[src/rtl/ram_ctrl_pkg.sv]
// Shared types and default geometry for the RAM controller.
// The verify states exist only when RAM_CTRL_WRITE_VERIFY_EN is defined.
package ram_ctrl_pkg;

  localparam int DEF_DATA_WIDTH = 8;
  localparam int DEF_ADDR_WIDTH = 5;
  localparam int DEF_DEPTH      = 32;

  typedef enum logic [2:0] {
    ST_IDLE        = 3'd0,
    ST_WRITE       = 3'd1,
    ST_READ_WAIT   = 3'd2,
    ST_READ_CAP    = 3'd3,
    ST_RESP        = 3'd4,
`ifdef RAM_CTRL_WRITE_VERIFY_EN
    ST_CLEAR       = 3'd5,
    ST_VERIFY_WAIT = 3'd6,
    ST_VERIFY_CMP  = 3'd7
`else
    ST_CLEAR       = 3'd5
`endif
  } state_e;

endpackage

[src/rtl/ram_ctrl.sv]
// Host-command front end for a synchronous-read RAM: single writes, reads with a
// held response, and a full-array clear. RAM_CTRL_WRITE_VERIFY_EN adds read-back verify.
module ram_ctrl
  import ram_ctrl_pkg::*;
#(
  parameter int DATA_WIDTH = DEF_DATA_WIDTH,
  parameter int ADDR_WIDTH = DEF_ADDR_WIDTH,
  parameter int DEPTH      = DEF_DEPTH
) (
  input  logic                  clk,
  input  logic                  reset,
  // Handshakes: a transfer happens on a rising edge where valid && ready.
  input  logic                  cmd_valid,
  output logic                  cmd_ready,
  input  logic                  cmd_write,
  input  logic [ADDR_WIDTH-1:0] cmd_addr,
  input  logic [DATA_WIDTH-1:0] cmd_wdata,
  input  logic                  clear_start,
  input  logic [DATA_WIDTH-1:0] clear_value,
  output logic                  rsp_valid,
  input  logic                  rsp_ready,
  output logic [DATA_WIDTH-1:0] rsp_data,
  output logic                  busy,
  output logic [ADDR_WIDTH-1:0] address_write,
  output logic [DATA_WIDTH-1:0] data_write,
  output logic                  write_enable,
  output logic [ADDR_WIDTH-1:0] address_read,
  input  logic [DATA_WIDTH-1:0] data_read,
`ifdef RAM_CTRL_WRITE_VERIFY_EN
  output logic                  verify_error,
`endif
  output state_e                state_dbg
);

  localparam logic [ADDR_WIDTH-1:0] LAST_ADDR = ADDR_WIDTH'(DEPTH - 1);

  state_e                state_q, state_d;
  logic [ADDR_WIDTH-1:0] waddr_q;
  logic [DATA_WIDTH-1:0] wdata_q;
  logic [ADDR_WIDTH-1:0] raddr_q;
  logic [DATA_WIDTH-1:0] rdata_q;
`ifdef RAM_CTRL_WRITE_VERIFY_EN
  logic                  verr_q;
`endif

  always_ff @(posedge clk or posedge reset) begin
    if (reset) state_q <= ST_IDLE;
    else       state_q <= state_d;
  end

  always_comb begin
    state_d = state_q;
    case (state_q)
      ST_IDLE: begin
        if (clear_start)    state_d = ST_CLEAR;
        else if (cmd_valid) state_d = cmd_write ? ST_WRITE : ST_READ_WAIT;
      end
`ifdef RAM_CTRL_WRITE_VERIFY_EN
      ST_WRITE:       state_d = ST_VERIFY_WAIT;
      ST_VERIFY_WAIT: state_d = ST_VERIFY_CMP;
      ST_VERIFY_CMP:  state_d = ST_IDLE;
`else
      ST_WRITE:       state_d = ST_IDLE;
`endif
      ST_READ_WAIT:   state_d = ST_READ_CAP;
      ST_READ_CAP:    state_d = ST_RESP;
      ST_RESP:        if (rsp_ready) state_d = ST_IDLE;
      ST_CLEAR:       if (waddr_q == LAST_ADDR) state_d = ST_IDLE;
      default:        state_d = ST_IDLE;
    endcase
  end

  // cmd_ready is gated by reset so it reads 0 while reset is held.
  always_comb begin
    cmd_ready    = 1'b0;
    write_enable = 1'b0;
    rsp_valid    = 1'b0;
    busy         = (state_q != ST_IDLE);
    case (state_q)
      ST_IDLE:            cmd_ready = !clear_start && !reset;
      ST_WRITE, ST_CLEAR: write_enable = 1'b1;
      ST_RESP:            rsp_valid = 1'b1;
      default: ;
    endcase
  end

  // waddr_q doubles as the clear counter; wdata_q holds the latched clear value.
  always_ff @(posedge clk or posedge reset) begin
    if (reset) begin
      waddr_q <= '0;
      wdata_q <= '0;
      raddr_q <= '0;
      rdata_q <= '0;
`ifdef RAM_CTRL_WRITE_VERIFY_EN
      verr_q  <= 1'b0;
`endif
    end else begin
      case (state_q)
        ST_IDLE: begin
          if (clear_start) begin
            waddr_q <= '0;
            wdata_q <= clear_value;
          end else if (cmd_valid && cmd_write) begin
            waddr_q <= cmd_addr;
            wdata_q <= cmd_wdata;
          end else if (cmd_valid) begin
            raddr_q <= cmd_addr;
          end
        end
        ST_CLEAR:    if (waddr_q != LAST_ADDR) waddr_q <= waddr_q + 1'b1;
        ST_READ_CAP: rdata_q <= data_read;
`ifdef RAM_CTRL_WRITE_VERIFY_EN
        ST_WRITE:      raddr_q <= waddr_q;
        ST_VERIFY_CMP: if (data_read != wdata_q) verr_q <= 1'b1;
`endif
        default: ;
      endcase
    end
  end

  assign address_write = waddr_q;
  assign data_write    = wdata_q;
  assign address_read  = raddr_q;
  assign rsp_data      = rdata_q;
  assign state_dbg     = state_q;
`ifdef RAM_CTRL_WRITE_VERIFY_EN
  assign verify_error  = verr_q;
`endif

endmodule

[config.mk]
export PLATFORM = asap7
export DESIGN_NAME = ram_ctrl
export DESIGN_NICKNAME = d
export VERILOG_FILES = /design/src/rtl/ram_ctrl_pkg.sv /design/src/rtl/ram_ctrl.sv
export SDC_FILE = /design/constraint.sdc
export NUM_CORES = 1
export LEC_CHECK = 0
export ABC_AREA = 1
export BUFFER_PORTS_ARGS = -buffer_cell BUFx2_ASAP7_75t_R
export CAP_MARGIN = 20
export CORE_MARGIN = 1
export CORE_UTILIZATION = 53
export CORNER = TC
export CTS_BUF_LIST = BUFx4_ASAP7_75t_R
export DETAILED_ROUTE_END_ITERATION = 10
export PLACE_DENSITY = 0.9
export SYNTH_ARGS = -nofsm -noshare
export SYNTH_HDL_FRONTEND = slang
export SYNTH_SLANG_ARGS = --single-unit
export TNS_END_PERCENT = 50
[constraint.sdc]
# times in ps, capacitances in fF
create_clock -name clk -period 265 [get_ports clk]
set_input_delay 39.75 -clock clk [delete_from_list [all_inputs] [get_ports clk]]
set_output_delay 39.75 -clock clk [all_outputs]
set_load 2 [all_outputs]
**Word-level counts from Yosys, hierarchy flattened**

Index checks and enable logic that the tools add are counted.

- $add $sub $neg: 1
- Equality and inequality tests: 12
- Muxes and demuxes: 15
- Bitwise gates (word level): 2
- Reduce and logical (&&, ||, !) cells: 13

Operators with widths:

| cell | count |
|---|---|
| two-way mux 8 bit | 2 |
| two-way mux 5 bit | 3 |
| one-hot mux 3 bit (5 select lines) | 1 |
| two-way mux 3 bit | 4 |
| one-hot mux 5 bit (2 select lines) | 1 |
| == test 3 x 2 -> 1 bit (second input constant) | 2 |
| == test 3 bit (second input constant) | 2 |
| != test 2 bit (second input constant) | 3 |
| != test 3 bit (second input constant) | 2 |
| AND reduction 3 bit | 2 |
| adder 5 x 1 -> 5 bit (second input constant) | 1 |
| == test 5 bit (second input constant) | 1 |
| != test 5 bit (second input constant) | 1 |
| AND reduction 4 bit | 1 |
| nonzero test 2 bit | 2 |
| == test 3 x 1 -> 1 bit (second input constant) | 1 |
| logical NOT 3 bit | 1 |
| two-way mux 1 bit | 3 |
| nonzero test 3 bit | 1 |
| logical AND 1 bit | 2 |
| logical NOT 1 bit | 2 |
| two-way mux 2 bit | 1 |
| NOT 1 bit | 2 |
| AND reduction 2 bit | 1 |
| OR reduction 2 bit | 1 |

- Bits in registers: 29
- Logic and storage cells: 48

**Logic depth before layout (Yosys ltp)**

Gate-level depths: netlist of run 1.

- Word-level depth: 4
- Mapped depth: 7
- Depth with buffers taken out: 6

**Worst setup path after synthesis of run 1**

No wires, ideal clock.

- Path kind: register to register
- Start point: register state_q[1] (netlist: state_dbg[1])
- End point: register waddr_q[0] (netlist: address_write[0])
- Arrival time: 225.4 ps
- Setup slack: 15.2 ps
- Stages on the path, launching flop included: 7
- Buffers on the path: 0
- Period minus slack after synthesis: 249.8 ps
- Cell sequence: DFFASRHQNx1 -> INVx5 -> NOR3x2 -> OAI21x1 -> NAND2x2 -> NAND2x1 -> NAND2x1

- Word-level cells in the longest chain between the ends: 3

RTL lines:

| what | line | source |
|---|---|---|
| from (decl) | ram_ctrl.sv:37 | `state_e state_q, state_d;` |
| from (signal assigned) | ram_ctrl.sv:48 | `else state_q <= state_d;` |
| == test 3 bit or logical NOT 3 bit (tied branches) | ram_ctrl.sv:98 | `case (state_q)` |
| != test 2 bit (no source line), or another cell as far along | - |  |
| AND reduction 3 bit (no source line) | - |  |
| to (signal assigned) | ram_ctrl.sv:104 | `waddr_q <= cmd_addr;` |
| to (signal assigned) | ram_ctrl.sv:110 | `ST_CLEAR: if (waddr_q != LAST_ADDR) waddr_q <= waddr_q + 1'b1;` |
| to (decl) | ram_ctrl.sv:38 | `logic [ADDR_WIDTH-1:0] waddr_q;` |

Several ways; a longest one is shown, not always the timed one.
A chain may end at the register's enable or synchronous reset.

**Final worst setup path of run 1**

- Start point: register state_q[0] (netlist: state_dbg[0])
- End point: output port rsp_valid

- Word-level cells in the longest chain between the ends: 2

RTL lines:

| what | line | source |
|---|---|---|
| == test 3 bit | ram_ctrl.sv:79 | `case (state_q)` |
| two-way mux 1 bit | ram_ctrl.sv:79 |  |
| to (decl) | ram_ctrl.sv:20 | `output logic rsp_valid,` |

Every way passes these cells.

==> results of run 1 <==
==> critical path, stage by stage (launching register included) <==
cell and delay [ps]:
DFFASRHQNx1_ASAP7_75t_R 66, BUFx3_ASAP7_75t_R 36, NAND2x1_ASAP7_75t_R 20, NOR2x1_ASAP7_75t_R 16, BUFx2_ASAP7_75t_R 26
==> sequential cells by signal (all words and copies together) (netlist names) <==
register	cells
address_write	5
rsp_data	8
address_read	5
state_dbg	3
data_write	8
==> final timing paths <==
path | slack [ps] | end | depth (start not counted)
worst max-delay path | 7 | rsp_valid | 4
worst min-delay path | 5 | rsp_data[3] | 2
worst max register to register | 10 | data_write[0] | 6
worst min register to register | 56 | address_read[4] | 1
max in group asynchronous | 218 | address_read[2] | 3
min in group asynchronous | 21 | data_write[2] | 3
==> synth_stat cells, drive strengths merged <==
library cell / number / area share [%]
NAND2: 38 / 13
AND2: 12 / 4.1
NOR3: 2 / 1.8
INV: 35 / 6.3
OA211: 1 / 0.45
TIEHI: 1 / 0.17
OA21: 8 / 3.2
AO21: 17 / 5.8
XOR2: 2 / 1.2
OAI21: 13 / 5.9
AND3: 4 / 1.4
DFFASRHQN: 29 / 43
AOI21: 4 / 1.8
NOR2: 17 / 6.0
BUF: 9 / 3.5
NAND3: 4 / 2.5
==> metrics by stage <==
step                instances  cell area (um^2)  utilization [%]  total power [mW]  worst slack, ps
floorplan                 224              27.0                -             0.577             15.2
global placement          340              33.2             71.1             0.679             26.4
detailed placement        340              33.2             71.1             0.687             22.9
CTS                       348              33.9             72.7             0.774             2.01
global route              351              34.2             73.3             0.815             3.11
finish                    351              34.2             73.3             0.783             6.99
==> what timing repair did <==
item,in CTS,in global routing
hold buffers,0,0
endpoints found under the setup margin,0,1
setup buffers,0,3
==> final cells by class <==
type                       count  share of cell area, %
multi-input combinational    122                   35.7
sequential                    29                   32.2
timing repair buffer          78                   17.3
inverter                      35                   4.74
tap                           50                   4.27
tie                           29                   3.71
clock buffer                   6                   1.79
clock inverter                 2                  0.341
==> report_power, final <==
group / switching, mW / internal [mW] / total, mW
registers: 0.0480 / 0.212 / 0.260
logic: 0.235 / 0.201 / 0.436
clock network: 0.0444 / 0.0425 / 0.0869
total: 0.328 / 0.455 / 0.783
==> layer usage <==
layer  share of wire, %  up-vias  track usage (%)  wire [um]
M4                   12       38             4.09         59
M5                  7.6        0             3.96         38
M1                    -      774                -          -
M2                   32      963             15.3        163
M3                   48      122             16.3        242
M6                    0        0                0          0
M7                    0        -                0          0
==> kinds of logic after synthesis <==
kind of cell,share of synthesized area (%)
and+or+nand+nor,29.0
buffers and inverters,9.79
AOI/OAI and AO/OA,17.1
DFF,42.7
xor gates and xnor gates,1.25
other,0.170
==> metrics, run 1 <==
Hold Path Origin=data_read[3]; Detail Placement HPWL=406 um; headroom to the max-slew limit=between 60% and 70%; fraction of layout instances using a drive strength above 1=38.2%; most common library cell in the layout ignoring fill and taps=BUFx2_ASAP7_75t_R; unrepaired setup endpoints after global routing=false; number of maximum-capacitance violations=0; area of the core=roughly 47 um^2; Setup-failing EPs final=0; result of the run=finished clean; DRC Markers=0; worst path required time=225 ps; count of different cell masters after synthesis=24; Synth Register Bits=29; die boundary height=~9 um; transition at the pin with the smallest max-transition slack=100 ps; maximum number of pins on one net before global-route repair=30; Post-Syn Instances=slightly below 200; library cell used as clock root buffer=BUFx4_ASAP7_75t_R; Final GP Congestion=around 0.53; crit path from=state_dbg[0]; Area Overhead vs Synth=32.7%; buffer levels on the longest clock path=2; global routing usage summed across all routing layers=under 10%; GR Overflow Total=0; FF-to-FF Start=state_dbg[1]; number of global-route vias before repair=1,868; area occupied by registers=11.0 um^2; wire length of the first global-routing pass=807 um; multi-input gate area in the final layout=12.2 um^2; Fmax achieved=3.88 GHz; reported leakage power=23.1 nW; average wire per cell in the routed design=1.43 um; setup TNS=0 ps; PD cells=22,900 nW/um^2; starting density of the core=between 50% and 60%; insertion delay of the later-clocked pin in the worst-skew pair=53 ps; post-synth design cell area=25.8 um^2; IO buf count=67; count of filler cells inserted in the layout=254; clock skew after layout=between 3 and 4 ps; pins over their slew limit=0; CP Capture Type=output port; total number of clock tree sinks=29; CTS tree=built; post_cts resized=0; number of DRC markers in iteration 0=24; critical path arrival=218 ps; H-tree depth=2; final-report hold violation count=0; total die area=80.5 um^2; count of yosys warnings during synthesis=1; total wire length=503 um; average size of a mapped cell=0.131 um^2; path category of the worst min-delay check=input pin to flop; sequential cell area fraction in the yosys report=42.7%; vias per inst=roughly 5.4; WHS=about 4.9 ps; count of nets after finishing=335; worst-case vdd ir drop=5.84 mV; number of antenna-violating nets in the routed design=0; clock-pin transition on the worst setup and hold timing paths=19 ps; classification of the worst setup path=flop to output port; router iterations before antenna repair=4; most frequent cells in the layout=BUFx2_ASAP7_75t_R (67), NAND2x1_ASAP7_75t_R (36), INVx1_ASAP7_75t_R (33); worst-path fanout max=7; number of buffers created by CTS=5; number of rows in the core area=25; routed via count=1,897; Die Wd=between 8 and 9 um; number of diodes=0; final period utilization=a little over nine tenths; total I/O pin count=68; kind of start point of the critical path=flop; final critical delay including setup and external delays=between 200 and 300 ps
No activity file was read; power rests on OpenSTA's default activity.
==> inputs of run 2 (changes only) <==
--- a/config.mk
+++ b/config.mk
@@ -13,7 +13,7 @@
 export CORNER = TC
 export CTS_BUF_LIST = BUFx4_ASAP7_75t_R
 export DETAILED_ROUTE_END_ITERATION = 10
-export PLACE_DENSITY = 0.9
+export PLACE_DENSITY_LB_ADDON = 0.25
 export SYNTH_ARGS = -nofsm -noshare
 export SYNTH_HDL_FRONTEND = slang
 export SYNTH_SLANG_ARGS = --single-unit
==> run 2 against run 1 <==
Against the previous run: critical path type unchanged; power fell by 2.4%; register-to-register slack about the same; highest routed layer unchanged; hold slack better by 0.95 ps; die area unchanged; first-iteration DRC count grew 4.2%; count of clock-buffer cells in the layout shrank 1; critical endpoint is now cmd_ready; global-route usage shrank 0.45 points; clock skew rose by 0.42 ps.
==> metrics, run 2 (synthesized netlist as in run 1, its figures left out) <==
IO buf count=67; headroom to the max-slew limit=roughly two thirds; count of nets after finishing=334; unrepaired setup endpoints after global routing=false; M2 layer usage reported by global route=between 10% and 20%; worst slack after detailed placement=19.4 ps; overall power=~0.76 mW; end of the critical path=cmd_ready; total number of clock tree sinks=29; most common library cell in the layout ignoring fill and taps=BUFx2_ASAP7_75t_R; Final GP Congestion=around 0.5; GRT busiest layer=M2; PD cells=22,500 nW/um^2; M4 global-route usage=4.25%; worst-case vdd ir drop=5.06 mV; M3 track demand over resource=between 10% and 20%; GR Overflow Total=0; reported leakage power=22.8 nW; number of cells after detailed placement=between 300 and 400; total die area=80.5 um^2; number of maximum-capacitance violations=0; critical path arrival=219 ps; wire length of the first global-routing pass=~770 um; Die Wd=8.97 um; library cell used as clock root buffer=BUFx4_ASAP7_75t_R; Fmax achieved=3.87 GHz; stage delay of the slowest cell on the critical path=roughly 75 ps; CP Capture Type=output port; final critical delay including setup and external delays=258 ps; r2r setup slk=11 ps; total wire length=~460 um; Area Overhead vs Synth=31.9%; global routing usage summed across all routing layers=between 7 and 8%; crit path from=state_dbg[1]; average wire per cell in the routed design=1.32 um; number of rows in the core area=25; classification of the worst setup path=flop to output port; total length of routed M4 wires=59 um; cells on worst reg2reg path=6; Setup-failing EPs final=0; post-route non-filler standard cell count=350; starting density of the core=55.2%; number of global-route vias before repair=1,851; CTS tree=built; CP max-delay cell=DFFASRHQNx1_ASAP7_75t_R; worst reg2reg endpoint=data_write[2]; number of DRC markers in iteration 0=25; die boundary height=8.97 um; insertion delay of the later-clocked pin in the worst-skew pair=54 ps; H-tree depth=2; fraction of layout instances using a drive strength above 1=38.0%; area of the core=46.7 um^2; routed length on M3=approximately 210 um; crit path buf inv count=2; setup TNS=0 ps; pins over their slew limit=0; number of buffers created by CTS=5; clock skew after layout=3.54 ps; path category of the worst min-delay check=input pin to flop; vias per inst=5.51; maximum number of pins on one net before global-route repair=30; result of the run=finished clean; kind of cell adding the most delay to the critical path=flip-flops; setup slack after layout=6.67 ps; kind of start point of the critical path=flop; number of diodes=0; Detail Placement HPWL=387 um; routed via count=1,928; clock-pin transition on the worst setup and hold timing paths=between 15 and 20 ps; Final Util=72.8%; CP Cell Sequence=INVx5 > NOR2x2 > AND3x1 > BUFx2; DRC Markers=0; FF-to-FF Start=state_dbg[1]; transition at the pin with the smallest max-transition slack=104 ps; worst-path fanout max=6; buffer levels on the longest clock path=2; DRT M2 WL=153 um; total I/O pin count=68; logic depth of the worst path, buffers included=4; number of antenna-violating nets in the routed design=0; worst path required time=about 230 ps; final period utilization=97.5%; final-report hold violation count=0; router iterations before antenna repair=2; most frequent cells in the layout=BUFx2_ASAP7_75t_R (67), NAND2x1_ASAP7_75t_R (36), INVx1_ASAP7_75t_R (33)
[run 2: worst min path at each step]
stage                         start         endpoint  slack (ps)  cells past startpoint
floorplan               cmd_addr[0]  address_read[0]          47                      2
global route           data_read[1]      rsp_data[1]           3                      2
CTS                    data_read[1]      rsp_data[1]           5                      2
global placement    address_read[2]  address_read[2]          57                      1
finish                 data_read[1]      rsp_data[1]           6                      2
detailed placement  address_read[0]  address_read[0]          57                      1
[run 2: stage by stage]
step | cell area, um^2 | hold slack (ps)
2_1_floorplan | 27.0 | 47.0
3_3_place_gp | 33.2 | 56.7
3_5_place_dp | 33.2 | 57.4
4_1_cts | 33.9 | 5.40
5_1_grt | 34.0 | 3.44
6_report | 34.0 | 5.88
[run 2: layout make-up]
type	count	area [um^2]
timing repair buffer	77	5.76
sequential	29	11.0
multi-input combinational	122	12.2
fill	279	12.7
clock inverter	3	0.175
clock buffer	5	0.510
inverter	35	1.62
tap	50	1.46
tie	29	1.27
[run 2: repair_timing]
action,in CTS,in global routing
hold buffers,0,0
resized for setup,0,0
setup buffers,0,1
endpoints found under the setup margin,0,1
[run 2: report_power, final]
group,internal (mW),switching [mW]
registers,0.212,0.0476
logic,0.194,0.230
clock network,0.0368,0.0441
total,0.443,0.321
[run 2: metal layers]
layer,up-vias,part of all wire (%)
M3,114,45
M7,-,0
M1,772,-
M6,0,0
M5,0,9.1
M2,1003,33
M4,39,13
[run 2: worst register-to-register path: stages (launching register included)]
cell and delay, ps:
DFFASRHQNx1_ASAP7_75t_R 77, INVx5_ASAP7_75t_R 23, NOR2x2_ASAP7_75t_R 22, BUFx3_ASAP7_75t_R 25
NAND2x2_ASAP7_75t_R 26, BUFx3_ASAP7_75t_R 38, OA21x2_ASAP7_75t_R 28
==> inputs of run 3 (changes only) <==
--- a/config.mk
+++ b/config.mk
@@ -13,6 +13,7 @@
 export CORNER = TC
 export CTS_BUF_LIST = BUFx4_ASAP7_75t_R
 export DETAILED_ROUTE_END_ITERATION = 10
+export GPL_TIMING_DRIVEN = 0
 export PLACE_DENSITY_LB_ADDON = 0.25
 export SYNTH_ARGS = -nofsm -noshare
 export SYNTH_HDL_FRONTEND = slang
==> run 3 against run 2 <==
Against the previous run: hold slack worse by 0.41 ps; largest cell class unchanged; power up 3.6%; count of clock-buffer cells in the layout unchanged; setup slack better by 1.6 ps; sequential power about the same; critical endpoint unchanged; core utilization up 1.5 points.
==> metrics, run 3 (synthesized netlist as in run 1, its figures left out) <==
result of the run=finished clean; most common library cell in the layout ignoring fill and taps=BUFx2_ASAP7_75t_R; GR Overflow Total=0; wire length of the first global-routing pass=821 um; cells on worst reg2reg path=7; H-tree depth=2; r2r setup slk=18 ps; routed via count=slightly below 2,000; setup slack after layout=8.25 ps; overall power=approximately 0.8 mW; total wire length=between 500 and 600 um; PD cells=roughly 23,000 nW/um^2; area of the core=46.7 um^2; number of diodes=0; worst-case vdd ir drop=4.66 mV; WHS=5.47 ps; FF-to-FF Start=state_dbg[0]; number of rows in the core area=25; CP Cell Sequence=BUFx6f > NAND2x2 > NOR2x2 > AND3x1 > BUFx2; kind of start point of the critical path=flop; DRC Markers=0; library cell used as clock root buffer=BUFx4_ASAP7_75t_R; worst slack after detailed placement=-12.0 ps; pins over their slew limit=0; Fmax achieved=3.89 GHz; total I/O pin count=68; Die Wd=roughly 9.0 um; fraction of layout instances using a drive strength above 1=39.7%; global routing usage summed across all routing layers=about 8.2%; hold-fix buffers at CTS=0; final-report hold violation count=0; unrepaired setup endpoints after global routing=false; post-route non-filler standard cell count=355; CP max-delay cell=DFFASRHQNx1_ASAP7_75t_R; transition at the pin with the smallest max-transition slack=133 ps; clock skew after layout=2.54 ps; insertion delay of the later-clocked pin in the worst-skew pair=53 ps; area of placed instances=33.3 um^2; average wire per cell in the routed design=1.44 um; IO buf count=67; number of DRC markers in iteration 0=11; CP Capture Type=output port; worst reg2reg endpoint=address_write[2]; final period utilization=about 97%; headroom to the max-slew limit=approximately 58%; Final GP Congestion=0.546; critical path arrival=around 220 ps; number of cells after detailed placement=roughly 340; total number of clock tree sinks=29; worst path required time=roughly 230 ps; Hold Path Stages=2; starting density of the core=55.2%; maximum number of pins on one net before global-route repair=31; Hold Path Origin=data_read[4]; worst-path fanout max=7; total die area=80.5 um^2; reported leakage power=24.1 nW; vias per inst=5.53; stage delay of the slowest cell on the critical path=62 ps; Area Overhead vs Synth=34.7%; buffer levels on the longest clock path=2; Setup-failing EPs final=0; number of antenna-violating nets in the routed design=0; number of global-route vias before repair=1,905; final critical delay including setup and external delays=257 ps; Final Util=74.4%; clock-pin transition on the worst setup and hold timing paths=between 15 and 20 ps; most frequent cells in the layout=BUFx2_ASAP7_75t_R (69), NAND2x1_ASAP7_75t_R (35), INVx1_ASAP7_75t_R (32); die boundary height=8.97 um; CTS tree=built; router iterations before antenna repair=3; count of filler cells inserted in the layout=roughly 280; number of buffers created by CTS=5; count of nets after finishing=roughly 340; path category of the worst min-delay check=input pin to flop; setup TNS=0 ps; endpoint of the worst hold path=rsp_data[4]; number of maximum-capacitance violations=0; Detail Placement HPWL=399 um; Post-Layout Inst Area=34.7 um^2; classification of the worst setup path=flop to output port
-- run 3: cell type report --
| class | count | area, um^2 | area share (%) |
|---|---|---|---|
| inverter | 35 | 1.63 | 4.71 |
| tap | 50 | 1.46 | 4.20 |
| sequential | 29 | 11.0 | 31.7 |
| clock inverter | 3 | 0.175 | 0.504 |
| clock buffer | 5 | 0.510 | 1.47 |
| tie | 29 | 1.27 | 3.66 |
| multi-input combinational | 122 | 12.3 | 35.3 |
| timing repair buffer | 73 | 5.41 | 15.6 |
| buffer | 9 | 0.991 | 2.86 |
-- run 3: power by group --
part / internal (mW) / leakage (nW) / switching, mW
logic: 0.210 / 18.4 / 0.240
clock network: 0.0368 / 0.750 / 0.0458
registers: 0.212 / 4.97 / 0.0474
total: 0.459 / 24.1 / 0.333
-- run 3: metal layers --
layer | GRT usage, % | vias to the layer above | share of wire (%) | routed length [um]
M7 | 0 | - | 0 | 0
M6 | 0 | 0 | 0 | 0
M3 | 16.5 | 115 | 47 | 240
M5 | 4.34 | 0 | 7.6 | 39
M4 | 4.14 | 38 | 12 | 62
M2 | 15.3 | 1027 | 33 | 168
M1 | - | 782 | - | -
-- run 3: worst max-delay path by stage --
| stage | end | start | cells past startpoint |
|---|---|---|---|
| after global routing | cmd_ready | state_dbg[2] | 5 |
| after global placement | cmd_ready | reset | 4 |
| after floorplan | address_write[0] | state_dbg[1] | 6 |
| after detailed placement | cmd_ready | reset | 4 |
| after CTS | cmd_ready | state_dbg[0] | 5 |
| final | cmd_ready | state_dbg[2] | 5 |
-- run 3: worst max-delay path, delay by kind of cell, from the launching register on --
family	cells	cell delay (ps)
buf+inv	2	50
simple gates	3	51
flops	1	62
-- run 3: timing repair --
action | 4_1_cts | 5_1_grt
setup buffers | 4 | 2
gates resized for setup | 2 | 3
pin swaps | 2 | 0
endpoints found under the setup margin | 7 | 1
cloned | 0 | 0
